**src/rtl/mux_serializer_ctrl_pkg.sv**
```systemverilog
`default_nettype none
// +----------------------------------------------------------------------+
// | mux_ser_pkg                                                          |
// | Shared widths, FSM state type and select start helper.               |
// | Rev 1.0                                                              |
// +----------------------------------------------------------------------+
package mux_ser_pkg;

    localparam int WORD_W = 16;
    localparam int SEL_W  = 4;

    typedef enum logic [1:0] {
        IDLE  = 2'd0,
        SHIFT = 2'd1,
        GAP   = 2'd2
    } ser_state_t;

    function automatic logic [SEL_W-1:0] sel_start(input logic msb_first);
        return msb_first ? {SEL_W{1'b1}} : {SEL_W{1'b0}};
    endfunction

endpackage
`default_nettype wire

```
**src/rtl/mux_serializer_ctrl_if.sv**
```systemverilog
`default_nettype none
// +----------------------------------------------------------------------+
// | mux_serializer_ctrl_if                                               |
// | Word handshake, bit tick, mux connection and serial output bundle.   |
// | Rev 1.0                                                              |
// +----------------------------------------------------------------------+
interface mux_serializer_ctrl_if;
    import mux_ser_pkg::*;

    logic              in_valid;
    logic              in_ready;
    logic [WORD_W-1:0] in_data;
    logic              bit_tick;
    logic [WORD_W-1:0] mux_data;
    logic [SEL_W-1:0]  sel;
    logic              mux_f;
    logic              ser_out;
    logic              ser_valid;
    logic              ser_first;
    logic              ser_last;

    modport master (
        output in_valid, in_data, bit_tick, mux_f,
        input  in_ready, mux_data, sel, ser_out, ser_valid, ser_first, ser_last
    );

    modport slave (
        input  in_valid, in_data, bit_tick, mux_f,
        output in_ready, mux_data, sel, ser_out, ser_valid, ser_first, ser_last
    );
endinterface
`default_nettype wire

```
**src/rtl/mux_serializer_ctrl_sel_stepper.sv**
```systemverilog
`default_nettype none
// +----------------------------------------------------------------------+
// | sel_stepper                                                          |
// | Loadable up/down counter with enable and end-of-range flag.          |
// | Rev 1.0                                                              |
// +----------------------------------------------------------------------+
module sel_stepper #(
    parameter int           W       = 4,
    parameter logic [W-1:0] RST_VAL = '0
) (
    input  wire logic         clk,
    input  wire logic         rst,
    input  wire logic         i_load,
    input  wire logic [W-1:0] i_load_val,
    input  wire logic         i_en,
    input  wire logic         i_down,
    output logic      [W-1:0] o_cnt,
    output logic              o_term
);

    logic [W-1:0] cnt_q;
    logic [W-1:0] cnt_d;

    // Load wins over stepping so a final step can reload in the same cycle.
    always_comb begin
        cnt_d = cnt_q;
        if (i_load) begin
            cnt_d = i_load_val;
        end else if (i_en) begin
            cnt_d = i_down ? (cnt_q - W'(1)) : (cnt_q + W'(1));
        end
    end

    always_ff @(posedge clk) begin
        if (rst) begin
            cnt_q <= RST_VAL;
        end else begin
            cnt_q <= cnt_d;
        end
    end

    assign o_cnt  = cnt_q;
    assign o_term = i_down ? (cnt_q == '0) : (cnt_q == '1);

endmodule
`default_nettype wire

```
**src/rtl/mux_serializer_ctrl.sv**
```systemverilog
`default_nettype none
// +----------------------------------------------------------------------+
// | mux_serializer_ctrl                                                  |
// | Holds a word on a 16:1 mux and steps its select to emit serial bits. |
// | Rev 1.0                                                              |
// +----------------------------------------------------------------------+
module mux_serializer_ctrl
    import mux_ser_pkg::*;
#(
    parameter logic MSB_FIRST = 1'b0,
    parameter int   GAP_TICKS = 0
) (
    input wire logic          clk,
    input wire logic          rst,
    mux_serializer_ctrl_if.slave bus
);

    localparam logic [SEL_W-1:0] c_sel_start = sel_start(MSB_FIRST);
    localparam logic [3:0]       c_gap_last  = (GAP_TICKS > 0) ? 4'(GAP_TICKS - 1) : 4'd0;

    ser_state_t        state_q,     state_d;
    logic [WORD_W-1:0] mux_data_q,  mux_data_d;
    logic              ser_out_q,   ser_out_d;
    logic              ser_valid_q, ser_valid_d;
    logic              ser_first_q, ser_first_d;
    logic              ser_last_q,  ser_last_d;
    logic [3:0]        gap_cnt_q,   gap_cnt_d;

    logic              w_load;
    logic              w_step;
    logic              w_term;
    logic [SEL_W-1:0]  w_sel;
    logic [SEL_W-1:0]  w_bit_cnt;

    // The bit index is the select itself, mirrored when walking downward.
    assign w_bit_cnt = MSB_FIRST ? ~w_sel : w_sel;

    sel_stepper #(
        .W       (SEL_W),
        .RST_VAL (c_sel_start)
    ) u_sel_stepper (
        .clk        (clk),
        .rst        (rst),
        .i_load     (w_load),
        .i_load_val (c_sel_start),
        .i_en       (w_step),
        .i_down     (MSB_FIRST),
        .o_cnt      (w_sel),
        .o_term     (w_term)
    );

    always_comb begin
        state_d     = state_q;
        mux_data_d  = mux_data_q;
        ser_out_d   = ser_out_q;
        ser_valid_d = 1'b0;
        ser_first_d = 1'b0;
        ser_last_d  = 1'b0;
        gap_cnt_d   = gap_cnt_q;
        w_load      = 1'b0;
        w_step      = 1'b0;
        case (state_q)
            IDLE: begin
                if (bus.in_valid) begin
                    mux_data_d = bus.in_data;
                    w_load     = 1'b1;
                    state_d    = SHIFT;
                end
            end
            SHIFT: begin
                if (bus.bit_tick) begin
                    ser_out_d   = bus.mux_f;
                    ser_valid_d = 1'b1;
                    ser_first_d = (w_bit_cnt == '0);
                    ser_last_d  = w_term;
                    w_step      = 1'b1;
                    if (w_term) begin
                        w_load    = 1'b1;
                        gap_cnt_d = 4'd0;
                        state_d   = (GAP_TICKS > 0) ? GAP : IDLE;
                    end
                end
            end
            GAP: begin
                if (bus.bit_tick) begin
                    if (gap_cnt_q == c_gap_last) begin
                        gap_cnt_d = 4'd0;
                        state_d   = IDLE;
                    end else begin
                        gap_cnt_d = gap_cnt_q + 4'd1;
                    end
                end
            end
            default: state_d = IDLE;
        endcase
    end

    always_ff @(posedge clk) begin
        if (rst) begin
            state_q     <= IDLE;
            mux_data_q  <= '0;
            ser_out_q   <= 1'b0;
            ser_valid_q <= 1'b0;
            ser_first_q <= 1'b0;
            ser_last_q  <= 1'b0;
            gap_cnt_q   <= 4'd0;
        end else begin
            state_q     <= state_d;
            mux_data_q  <= mux_data_d;
            ser_out_q   <= ser_out_d;
            ser_valid_q <= ser_valid_d;
            ser_first_q <= ser_first_d;
            ser_last_q  <= ser_last_d;
            gap_cnt_q   <= gap_cnt_d;
        end
    end

    assign bus.in_ready  = (state_q == IDLE);
    assign bus.mux_data  = mux_data_q;
    assign bus.sel       = w_sel;
    assign bus.ser_out   = ser_out_q;
    assign bus.ser_valid = ser_valid_q;
    assign bus.ser_first = ser_first_q;
    assign bus.ser_last  = ser_last_q;

endmodule
`default_nettype wire

```
**src/flat_wrapper.sv**
```systemverilog
// flat-port wrapper written by rule: the top's interface ports become plain ports
module mux_serializer_ctrl_flat import mux_ser_pkg::*;
#(
    parameter logic MSB_FIRST = 1'b0,
    parameter int   GAP_TICKS = 0
)
  (clk, rst, bus_in_valid, bus_in_data, bus_bit_tick, bus_mux_f, bus_in_ready, bus_mux_data, bus_sel, bus_ser_out, bus_ser_valid, bus_ser_first, bus_ser_last);
  mux_serializer_ctrl_if bus_i ();
  input wire logic clk;
  input wire logic rst;
  input wire logic [$bits(bus_i.in_valid)-1:0] bus_in_valid;
  input wire logic [$bits(bus_i.in_data)-1:0] bus_in_data;
  input wire logic [$bits(bus_i.bit_tick)-1:0] bus_bit_tick;
  input wire logic [$bits(bus_i.mux_f)-1:0] bus_mux_f;
  output wire logic [$bits(bus_i.in_ready)-1:0] bus_in_ready;
  output wire logic [$bits(bus_i.mux_data)-1:0] bus_mux_data;
  output wire logic [$bits(bus_i.sel)-1:0] bus_sel;
  output wire logic [$bits(bus_i.ser_out)-1:0] bus_ser_out;
  output wire logic [$bits(bus_i.ser_valid)-1:0] bus_ser_valid;
  output wire logic [$bits(bus_i.ser_first)-1:0] bus_ser_first;
  output wire logic [$bits(bus_i.ser_last)-1:0] bus_ser_last;
  assign bus_i.in_valid = bus_in_valid;
  assign bus_i.in_data = bus_in_data;
  assign bus_i.bit_tick = bus_bit_tick;
  assign bus_i.mux_f = bus_mux_f;
  assign bus_in_ready = bus_i.in_ready;
  assign bus_mux_data = bus_i.mux_data;
  assign bus_sel = bus_i.sel;
  assign bus_ser_out = bus_i.ser_out;
  assign bus_ser_valid = bus_i.ser_valid;
  assign bus_ser_first = bus_i.ser_first;
  assign bus_ser_last = bus_i.ser_last;
  mux_serializer_ctrl #(.MSB_FIRST(MSB_FIRST), .GAP_TICKS(GAP_TICKS)) u_core (.clk(clk), .rst(rst), .bus(bus_i));
endmodule
```
**config.mk**
```make
export PLATFORM = ihp-sg13g2
export DESIGN_NAME = mux_serializer_ctrl_flat
export DESIGN_NICKNAME = d
export VERILOG_FILES = /design/src/rtl/mux_serializer_ctrl_pkg.sv /design/src/rtl/mux_serializer_ctrl_if.sv /design/src/rtl/mux_serializer_ctrl_sel_stepper.sv /design/src/rtl/mux_serializer_ctrl.sv /design/src/flat_wrapper.sv
export SDC_FILE = /design/constraint.sdc
export NUM_CORES = 1
export LEC_CHECK = 0
export ABC_AREA = 1
export BUFFER_PORTS_ARGS = -buffer_cell sg13g2_buf_2
export CAP_MARGIN = 10
export CORE_UTILIZATION = 40
export DETAILED_ROUTE_END_ITERATION = 8
export MAX_ROUTING_LAYER = Metal4
export PLACE_DENSITY = 0.7
export SKIP_LAST_GASP = 1
export SLEW_MARGIN = 0
export SYNTH_ARGS = -nofsm -noshare
export SYNTH_HDL_FRONTEND = slang
export SYNTH_SLANG_ARGS = --single-unit
```
**constraint.sdc**
```tcl
create_clock -name clk -period 0.8 [get_ports clk]
set_input_delay 0.12 -clock clk [delete_from_list [all_inputs] [get_ports clk]]
set_output_delay 0.12 -clock clk [all_outputs]
set_load 0.1 [all_outputs]
```
# Word level (Yosys, flattened, before mapping)
# Cells that the tools add are included.
# word_totals
wordCells,47
reg_bits,30
# op_classes
n_bitwise,2
eq_ne,8
addsub,2
n_mux,17
n_reduce_logical,10
# op_table
cell,count
$mux W4,4
$mux W2,5
$add A4 B1 Y4 const B,2
$logic_not A4 Y1,2
$pmux W4 S2,1
$ne A2 B2 Y1 const B,3
$pmux W2 S3,1
$mux W1,5
$reduce_and A5 Y1,1
$eq A4 B4 Y1 const B,1
$ne A2 B1 Y1 const B,2
$reduce_and A2 Y1,2
$reduce_and A4 Y1,1
$reduce_or A3 Y1,1
$eq A2 B1 Y1 const B,1
$eq A2 B2 Y1 const B,1
$logic_not A2 Y1,1
$not A1 Y1,2
$pmux W1 S2,1
$reduce_bool A2 Y1,1
$reduce_or A2 Y1,1

# Depth between registers and ports, before layout
# Gate-level depths: netlist of run 1.
# depth
depth_word,5
ltp_mapped,6
mapped_depth_nobuf,6

# Hierarchy
# A second synthesis of run 1 with hierarchy kept.
# hier_totals
hier_cells,171
hier_area_um2,2527.3
# modules_own_cells
module,cells_per_inst,n_inst,area_per_inst_um2
mux_serializer_ctrl,128,1,1986.8
sel_stepper,43,1,540.5

# Least setup slack after synthesis of run 1
# OpenSTA, ideal clock, no wires.
# synth_timing
path_kind,register to register
from,"register u_core.u_sel_stepper.cnt_q[1], in the netlist u_core.u_sel_stepper.o_cnt[1]"
to,"register u_core.u_sel_stepper.cnt_q[1], in the netlist u_core.u_sel_stepper.o_cnt[1]"
path_stages_with_launch,6
arrival_time_ps,921
n_path_buf,0
path_slack_ps,-243
t_required_ps,678
path_cell_list,dfrbpq_1 > nand2_1 > nor2b_1 > nand3_1 > nand2_2 > nor2_1
# synth_between
elab_chain_cells,5
elab_cells_between_ends,6
cone_classes,add/sub: 1; eq/ne: 1; mux: 3; reduce/logical: 1
# synth_rtl
element,line_no,rtl
from (decl),mux_serializer_ctrl_sel_stepper.sv:21,logic [W-1:0] cnt_q;
from (signal assigned),mux_serializer_ctrl_sel_stepper.sv:38,cnt_q <= cnt_d;
$eq A4 B4 Y1,mux_serializer_ctrl_sel_stepper.sv:43,assign o_term = i_down ? (cnt_q == '0) : (cnt_q == '1);
$mux W1,mux_serializer_ctrl.sv:77,if (w_term) begin
$mux W1,mux_serializer_ctrl.sv:71,if (bus.bit_tick) begin
$pmux W1 S2,mux_serializer_ctrl.sv:62,case (state_q)
$reduce_or A2 Y1 (no source line),--,
# Parallel ways exist; a longest one is shown, timed or not.
# A chain may end at the register's enable or synchronous reset.

# Worst setup path after layout of run 1
# layout_timing
from,register u_core.state_q[0]
to,output port bus_in_ready
# layout_between
elab_chain_cells,1
# layout_rtl
element,line_no,rtl
from (decl),mux_serializer_ctrl.sv:21,"ser_state_t state_q, state_d;"
from (signal assigned),mux_serializer_ctrl.sv:108,state_q <= state_d;
$logic_not A2 Y1,mux_serializer_ctrl.sv:118,assign bus.in_ready = (state_q == IDLE);
to (decl),flat_wrapper.sv:15,output wire logic [$bits(bus_i.in_ready)-1:0] bus_in_ready;
# Every way passes these cells.

==> impl_metrics.toml, run 1 <==
[setup_path]
critPathCaptureType = "output port"
crit_fanout = 3
rrSetupSlack_ns = 0.06
critPathSlowestCell = "dfrbpq_2"
critPathLaunch = "u_core.state_q[0]"
cp-start-kind = "register"
critPathCapture = "bus_in_ready"
crit_chain = "inv_4 -> buf_2"
crit_arrival_ns = 0.66
r2r_cells = 5
worstReg2RegStart = "u_core.state_q[0]"
crit_required_ns = 0.68
cpPeakStageDelay_ns = 0.21
worstSetupPathType = "register to output port"
r2r_end = "u_core.bus.mux_data[15]"

[hold_path]
hp-class = "input port to register"
whs_path_depth = 2

[power_and_ir_drop]
p_int_mw = 2.119
peakVddDrop_mv = 9.791
power_density_nw_per_um2 = 1036
pwr-share-clk_pct = 18.7
p_leak_nw = 143.8
combPwrFrac_pct = 16.6
sw_frac_of_total_pct = 23.66
switching_power_uw = 656.7
seqPwrFrac_pct = 64.7
total_power_mw = 2.775

[layout]
nets = 216
final_common_cell = "buf_2"
syn_to_final_growth_pct = 33.30
layout_common_cells = "buf_2 (48), inv_1 (25), tiehi (25), dfrbpq_1 (20)"
fin_util_pct = 55.82
drive_gt1_share_pct = 34.69
n_antenna_cell = 0
fill_cells = 282

[grt]
grt_pass1_wl_mm = 5.954
grt_overflow = 0
grt_antenna_before_repair = 0
grt_usage_pct = 7.043
grt_max_degree = 9
grt_pass1_vias = 979

[routing]
drt_wl_total_mm = 3.781
metal2Wirelength_mm = 2.260
drtIter0Drc = 32
drcViolationCount = 0
wl_metal3_mm = 1.495
first_pass_iters = 4
vias = 905
routedWlPerCell_um = 19.29
antenna_left = 0
wl_metal4_um = 25
viasPerCell = 4.617

[synthesis]
synthCells = 114
yosys_warnings = 1
ys_seq_area_share_pct = 60.92
synth-compound-area-share_pct = 16.25
synth_mux_area_share_pct = 0
synth-xor-area-share_pct = 1.444
yosysUniqueCellTypes = 18
ys_ff_latch = 25
synth_comb_area_leader = "compound AO/OA/AOI/OAI gates"
netlist_area_um2 = 2010
synth_simple_gate_area_share_pct = 8.845
avgSynthCellArea_um2 = 17.63

[timing]
min_period_ns = 0.7757
fin_crit_sh_pct = 96.96
slew_headroom_pct = 90.97
timing.fmax_ghz = 1.289
drv_fanout = 0
finalMaxSlewViolations = 0
finalSetupViolCount = 0
fin_worst_skew_ns = 0.003378
setup_slack_ns = 0.02433
tightest_slew_ns = 0.2264
rsz0062_at_grt = "yes"
hold_viol_final = 0

[clocking]
path_clk_slew_ns = 0.05
clock_latency_ns = 0.20
htreeDepth = 2
cts_tree = "done"
clk_path_buf_depth = 2
clockRootBuffer = "buf_4"
postCtsHoldBufs = 0
cts_buffers = 5
clock_sinks = 25

[floorplanning]
num_tap_cells = 0
row_count = 18
die-area_um2 = 11210
ios = 46
initial_core_util_pct = 41.87
die_w_um = 105.9
core_um2 = 4801
chipHeight_um = 105.9

[placed_design]
post-place-ws_ns = 0.05085
place_hpwl_mm = 3.082
place_congestion = 0.5825
numPortBuffers = 45

[flow_run]
cap_violations = 0

[run_status]
status = "finished clean"
==> layout make-up <==
class,count,area [um^2],share of cell area (%)
clock inverters,3,16.33,0.6093
inverters,25,145.2,5.416
multi-input cells,58,537.1,20.04
tie cells,25,181.4,6.770
clock buffers,5,72.58,2.708
repair buffers,55,493.5,18.42
flip-flops and latches,25,1234,46.04
==> state kept, by name (all words and copies together) (netlist names) <==
signal                      flops
u_core.bus.mux_data            16
u_core.bus.ser_first            1
u_core.bus.ser_last             1
u_core.bus.ser_out              1
u_core.bus.ser_valid            1
u_core.state_q                  1
u_core.u_sel_stepper.o_cnt      4
==> critical path, delay by kind of cell, from the launching register on <==
family,cells,cell delay (ns)
flip-flops,1,0.21
buffers and inverters,2,0.24
==> cell families after synthesis <==
logic type / after synthesis
buffers and inverters: 30
xor gates and xnor gates: 2
DFF: 25
AOI/OAI and AO/OA: 36
and+or+nand+nor: 20
other: 1
==> power groups by stage <==
stage	Combinational (mW)	Clock (mW)	Sequential, mW
after floorplan	0.126	0	2.05
after global placement	0.453	0	1.82
after detailed placement	0.458	0	1.82
after CTS	0.459	0.542	1.79
after global routing	0.491	0.604	1.80
final	0.461	0.520	1.79
==> per-layer routing <==
metal / global-route usage, % / part of all wire [%] / vias up
Metal2: 13.90 / 60 / 384
Metal3: 7.185 / 40 / 6
Metal4: 0 / 0.66 / 0
Metal5: - / 0 / -
Metal1: - / - / 515
==> cells in the mapped netlist <==
cell type,count,area share [%]
a21oi_1,18,8.1
inv_4,1,0.54
inv_1,22,6.0
buf_4,2,1.4
nor2b_1,1,0.45
dfrbpq_1,25,61
xnor2_1,2,1.4
nor3_1,1,0.45
nand3_1,1,0.45
nor3_2,1,0.81
nand2_2,4,2.2
nor4_1,1,0.54
tiehi,1,0.36
nor2_1,8,2.9
inv_2,2,0.72
nand2_1,3,1.1
buf_8,3,3.5
o21ai_1,18,8.1
==> metrics by stage <==
stage	instances	setup TNS (ns)	area, um^2	hold WS, ns
3_3_place_gp	188	0	2580	0.2525
5_1_grt	196	-0.03623	2680	0.03487
2_1_floorplan	138	-0.01077	2197	0.1759
3_5_place_dp	188	0	2580	0.2561
4_1_cts	196	0	2669	0.04209
6_report	196	0	2680	0.04891
==> what timing repair did <==
action | CTS | global route
resized for setup | 0 | 4
setup buffers | 0 | 0
endpoints found under the hold margin | 0 | 0
setup endpoints to repair | 0 | 8
==> how the worst min path moves through the flow <==
stage                     from             endpoint  slack, ns
after CTS                  rst  u_core.bus.ser_last       0.04
after global routing       rst  u_core.bus.ser_last       0.03
after floorplan            rst  u_core.bus.ser_last       0.18
after global placement     rst  u_core.bus.ser_last       0.25
after detailed placement   rst  u_core.bus.ser_last       0.26
final                      rst  u_core.bus.ser_last       0.05
No activity file was read; power rests on OpenSTA's default activity.
==> run 2: changes to the inputs <==
--- a/config.mk
+++ b/config.mk
@@ -9,11 +9,13 @@
 export BUFFER_PORTS_ARGS = -buffer_cell sg13g2_buf_2
 export CAP_MARGIN = 10
 export CORE_UTILIZATION = 40
+export CTS_BUF_LIST = sg13g2_buf_2
 export DETAILED_ROUTE_END_ITERATION = 8
 export MAX_ROUTING_LAYER = Metal4
-export PLACE_DENSITY = 0.7
+export PLACE_DENSITY = 0.67
 export SKIP_LAST_GASP = 1
 export SLEW_MARGIN = 0
 export SYNTH_ARGS = -nofsm -noshare
 export SYNTH_HDL_FRONTEND = slang
+export SYNTH_HIERARCHICAL = 1
 export SYNTH_SLANG_ARGS = --single-unit
==> impl_metrics.toml, run 2 <==
[grt]
grt_pass1_wl_mm = 7.610
grt_antenna_before_repair = 0
grt_pass1_vias = 1287
grt_max_degree = 9
grt_overflow = 0
grt_usage_pct = 7.468

[synthesis]
synth_flop_cell = "dfrbpq_1"
yosysUniqueCellTypes = 22
netlist_top_cells_area = "dfrbpq_1 (48%), nand2_1 (9.2%), nor2b_1 (6.5%)"
ys_ff_latch = 25
avgSynthCellArea_um2 = 14.78
synthCells = 171
netlist_area_um2 = 2527
ys_seq_area_share_pct = 48.46
synth.most_common_cell = "nand2_1"
synth_top_area_share_pct = 48.46
synth.largest_area_cell = "dfrbpq_1"
yosys_warnings = 5
ys_top_cells_by_count = "nand2_1 (32), dfrbpq_1 (25), inv_1 (24), nor2b_1 (18), nand2_2 (11)"

[routing]
drcViolationCount = 0
vias = 1171
antenna_left = 0
viasPerCell = 4.197
drt_wl_total_mm = 4.874
first_pass_iters = 4
routedWlPerCell_um = 17.47
drtIter0Drc = 48

[clocking]
cts_buffers = 5
path_clk_slew_ns = 0.08
clock_latency_ns = 0.20
htreeDepth = 2
clockRootBuffer = "buf_2"
postCtsHoldBufs = 0
clock_sinks = 25
clk_path_buf_depth = 2
cts_tree = "done"

[timing]
fin_crit_sh_pct = 142.9
slew_headroom_pct = 91.29
setup_slack_ns = -0.3429
finalMaxSlewViolations = 0
tns_ns = -1.466
hold_viol_final = 0
min_period_ns = 1.143
hold_ws_ns = 0.05777
rsz0062_at_grt = "yes"
finalSetupViolCount = 6
fin_worst_skew_ns = 0.006045
timing.fmax_ghz = 0.8750
drv_fanout = 0
tightest_slew_ns = 0.2184

[layout]
largest_register_ffs = 16
final_common_cell = "buf_2"
n_antenna_cell = 0
layout_common_cells = "buf_2 (44), inv_1 (27), nand2_1 (26), tiehi (25), dfrbpq_1 (20)"
syn_to_final_growth_pct = 46.59
fill_cells = 336
fin_util_pct = 61.88
nets = 299
drive_gt1_share_pct = 38.35
instances_no_fill = 279

[floorplanning]
row_count = 20
initial_core_util_pct = 42.21
chipHeight_um = 114.5
die_w_um = 114.5
core_um2 = 5988
ios = 46
die-area_um2 = 13110
num_tap_cells = 0

[setup_path]
cp-start-kind = "register"
crit_required_ns = 0.90
crit_arrival_ns = 1.24
r2r_end = "u_core/u_sel_stepper/o_cnt[3]"
critPathLaunch = "u_core/u_sel_stepper/o_cnt[3]"
cpPeakStageDelay_ns = 0.20
r2r_cells = 9
critPathSlowestCell = "dfrbpq_2"
crit_fanout = 4
crit_chain = "nor2b_2 -> nand3_1 -> o21ai_1 -> inv_1 -> o21ai_1 -> buf_2 -> nor2b_2 -> nand3_1 -> a21oi_1"
critPathCaptureType = "register"
rrSetupSlack_ns = -0.34
worstReg2RegStart = "u_core/u_sel_stepper/o_cnt[3]"
worstSetupPathType = "register to register"
critPathCapture = "u_core/u_sel_stepper/o_cnt[3]"

[flow_run]
cap_violations = 0

[placed_design]
place_hpwl_mm = 3.715
place_inst = 267
numPortBuffers = 45
place_congestion = 0.6244
post-place-ws_ns = -0.2654

[run_status]
violations = "negative setup slack"
status = "complete, but fails checks"

[power_and_ir_drop]
power_density_nw_per_um2 = 837.6
peakVddDrop_mv = 7.693
p_leak_nw = 166.9

[hold_path]
hp-class = "input port to register"
[run 2: cell count changes in the layout (fill, tap and decap cells not counted), moves of 8 or more]
cell	previous run	this run
o21ai_1	18	5
nand2b_2	0	10
buf_8	0	8
nand2_2	5	17
nand2_1	2	26
nor2b_1	1	16
a21oi_1	18	4
tielo	0	10
[run 2: worst min path at each step]
stage | from | endpoint | slack, ns | depth (start not counted)
3_5_place_dp | rst | u_core/u_sel_stepper/o_cnt[0] | 0.28 | 2
4_1_cts | rst | u_core/u_sel_stepper/o_cnt[0] | 0.04 | 2
3_3_place_gp | rst | u_core/u_sel_stepper/o_cnt[1] | 0.28 | 2
6_report | rst | u_core/u_sel_stepper/o_cnt[2] | 0.06 | 2
5_1_grt | rst | u_core/u_sel_stepper/o_cnt[0] | 0.03 | 2
2_1_floorplan | rst | u_core/u_sel_stepper/o_cnt[0] | 0.17 | 1
[run 2: cell type report]
type	count	area (um^2)	share of cell area, %
repair buffers	71	903.6	24.39
flip-flops and latches	25	1234	33.30
inverters	27	159.7	4.310
clock buffers	5	45.36	1.224
clock inverters	3	16.33	0.4407
tie cells	35	254.0	6.856
multi-input cells	113	1092	29.48
[run 2: per-layer routing]
layer,global-route usage [%],part of all wire (%),up-vias,wire [um]
Metal1,-,-,714,-
Metal2,14.00,60,453,2940
Metal3,8.187,39,4,1916
Metal4,0,0.35,0,17
Metal5,-,0,-,0
[run 2: cell families after synthesis]
group / after synthesis / synth area share [%]
buffers and inverters: 30 / 9.118
other: 3 / 0.8615
AO/OA/AOI/OAI: 14 / 5.307
XOR/XNOR: 2 / 1.149
AND/OR/NAND/NOR: 97 / 35.11
flip-flops: 25 / 48.46
[run 2: power by group]
group          internal [mW]  switching, mW
sequential              1.79         0.0286
clock                  0.137          0.270
combinational          0.332          0.549
[run 2: per-stage QoR]
stage | instance area, um^2 | power (mW)
floorplan | 2776 | 2.425
global placement | 3308 | 2.596
detailed placement | 3308 | 2.599
CTS | 3500 | 3.039
global route | 3705 | 3.226
finish | 3705 | 3.103
[run 2: repair_timing]
item / 4_1_cts / 5_1_grt
setup buffers: 6 / 4
endpoints found under the setup margin: 19 / 35
resized for setup: 14 / 32
pin swaps: 6 / 3
[run 2: worst max-delay path, delay by kind of cell, from the launching register on]
| family | cells | cell delay, ns |
|---|---|---|
| AO/OA/AOI/OAI | 3 | 0.35 |
| buffers and inverters | 2 | 0.21 |
| flip-flops | 1 | 0.20 |
| AND/OR/NAND/NOR | 4 | 0.27 |
==> run 3: changes to the inputs <==
--- a/config.mk
+++ b/config.mk
@@ -6,14 +6,13 @@
 export NUM_CORES = 1
 export LEC_CHECK = 0
 export ABC_AREA = 1
-export BUFFER_PORTS_ARGS = -buffer_cell sg13g2_buf_2
+export BUFFER_PORTS_ARGS = -buffer_cell sg13g2_buf_4
 export CAP_MARGIN = 10
 export CORE_UTILIZATION = 40
-export CTS_BUF_LIST = sg13g2_buf_2
+export CTS_BUF_LIST = sg13g2_buf_4 sg13g2_buf_8 sg13g2_buf_16
 export DETAILED_ROUTE_END_ITERATION = 8
 export MAX_ROUTING_LAYER = Metal4
 export PLACE_DENSITY = 0.67
-export SKIP_LAST_GASP = 1
 export SLEW_MARGIN = 0
 export SYNTH_ARGS = -nofsm -noshare
 export SYNTH_HDL_FRONTEND = slang
==> impl_metrics.toml, run 3 (same netlist as run 2, synthesis figures left out) <==
[placed_design]
place_hpwl_mm = 3.941
numPortBuffers = 45
post-place-ws_ns = -0.2995
place_congestion = 0.6105
place_area_um2 = 3569
place_inst = 271

[setup_path]
cpPeakStageDelay_ns = 0.19
critPathSlowestCell = "dfrbpq_2"
crit_top_cell = "o21ai_1"
critPathCaptureType = "register"
cp-start-kind = "register"
crit_arrival_ns = 1.25
crit_fanout = 4
crit_required_ns = 0.88
worstSetupPathType = "register to register"
crit_chain = "nor2b_2 -> nand3_1 -> o21ai_1 -> inv_1 -> o21ai_1 -> nor2_2 -> a22oi_1 -> a21oi_1"

[power_and_ir_drop]
peakVddDrop_mv = 8.892
p_leak_nw = 155.8
power_density_nw_per_um2 = 834.4

[routing]
drt_wl_total_mm = 5.050
routedWlPerCell_um = 17.78
antenna_left = 0
viasPerCell = 4.310
drtIter0Drc = 25
vias = 1224
first_pass_iters = 4
drcViolationCount = 0

[clocking]
clk_path_buf_depth = 2
path_clk_slew_ns = 0.05
cts_tree = "done"
cts_buffers = 5
postCtsHoldBufs = 0
clockRootBuffer = "buf_4"
clock_sinks = 25
clock_latency_ns = 0.19
htreeDepth = 2

[layout]
drive_gt1_share_pct = 36.62
syn_to_final_growth_pct = 55.42
instances_no_fill = 284
nets = 304
n_antenna_cell = 0
layout_common_cells = "buf_4 (45), nand2_1 (30), inv_1 (27), tiehi (25), dfrbpq_1 (20)"
fin_util_pct = 65.61
final_common_cell = "buf_4"
fin_area_um2 = 3928
largest_register_ffs = 16

[floorplanning]
core_um2 = 5988
num_tap_cells = 0
initial_core_util_pct = 42.21
die_w_um = 114.5
chipHeight_um = 114.5
die-area_um2 = 13110
row_count = 20
ios = 46

[hold_path]
hp-class = "input port to register"

[timing]
min_period_ns = 1.175
slew_headroom_pct = 93.90
finalMaxSlewViolations = 0
setup_slack_ns = -0.3749
finalSetupViolCount = 6
drv_fanout = 0
timing.fmax_ghz = 0.8511
rsz0062_at_grt = "yes"
hold_viol_final = 0
fin_crit_sh_pct = 146.9
tightest_slew_ns = 0.1529
hold_ws_ns = 0.06759
fin_worst_skew_ns = 0.003816

[flow_run]
cap_violations = 0

[grt]
grt_pass1_wl_mm = 7.848
grt_max_degree = 9
grt_antenna_before_repair = 0
grt_overflow = 0
grt_usage_pct = 7.668
grt_pass1_vias = 1289

[run_status]
status = "complete, but fails checks"
violations = "negative setup slack"
==> run 3: cell count changes in the layout (fill, tap and decap cells not counted), sizes merged <==
cell,delta
buf,+5
==> run 3: per-layer routing <==
layer   wire length, um  vias to the layer above  track usage (%)
Metal1                -                      722                -
Metal3             2024                       16            8.244
Metal5                0                        -                -
Metal2             2959                      486            14.59
Metal4               67                        0                0
==> run 3: report_power, final <==
part	switching, mW	internal (mW)	total (mW)
logic	0.555	0.379	0.933
registers	0.0300	1.80	1.83
clock network	0.272	0.242	0.515
==> run 3: path summary, 6_finish.rpt <==
path / from / end / slack, ns / cells after the start
worst max-delay path: u_core/u_sel_stepper/o_cnt[3] / u_core/u_sel_stepper/o_cnt[3] / -0.37 / 8
worst min-delay path: rst / u_core/u_sel_stepper/o_cnt[0] / 0.07 / 2
worst max register to register: u_core/u_sel_stepper/o_cnt[3] / u_core/u_sel_stepper/o_cnt[3] / -0.37 / 8
worst min register to register: u_core/bus.mux_data[0] / u_core/bus.mux_data[0] / 0.35 / 4
==> run 3: final cells by class <==
cell class,count,area (um^2)
Clock buffer,5,72.58
Clock inverter,3,16.33
Fill cell,340,2059
Inverter,27,159.7
Multi-Input combinational cell,113,1080
Sequential cell,25,1234
Tie cell,35,254.0
Timing Repair Buffer,76,1112
==> run 3: worst max-delay path, delay by kind of cell (launching register included) <==
| kind | cells | cell delay [ns] |
|---|---|---|
| buffers and inverters | 1 | 0.07 |
| and+or+nand+nor | 3 | 0.31 |
| AOI/OAI and AO/OA | 4 | 0.48 |
| DFF | 1 | 0.19 |
==> run 3: repair_timing <==
action / 4_1_cts / 5_1_grt
setup buffers: 7 / 3
pin swaps: 6 / 4
resized for setup: 13 / 19
endpoints found under the hold margin: 0 / 0
endpoints found under the setup margin: 20 / 26
==> run 3: per-stage QoR <==
stage | power, mW | setup TNS, ns
after global routing | 3.397 | -2.559
after global placement | 2.666 | -1.184
after detailed placement | 2.673 | -1.606
final | 3.278 | -1.611
after CTS | 3.234 | -1.379
after floorplan | 2.425 | -2.214
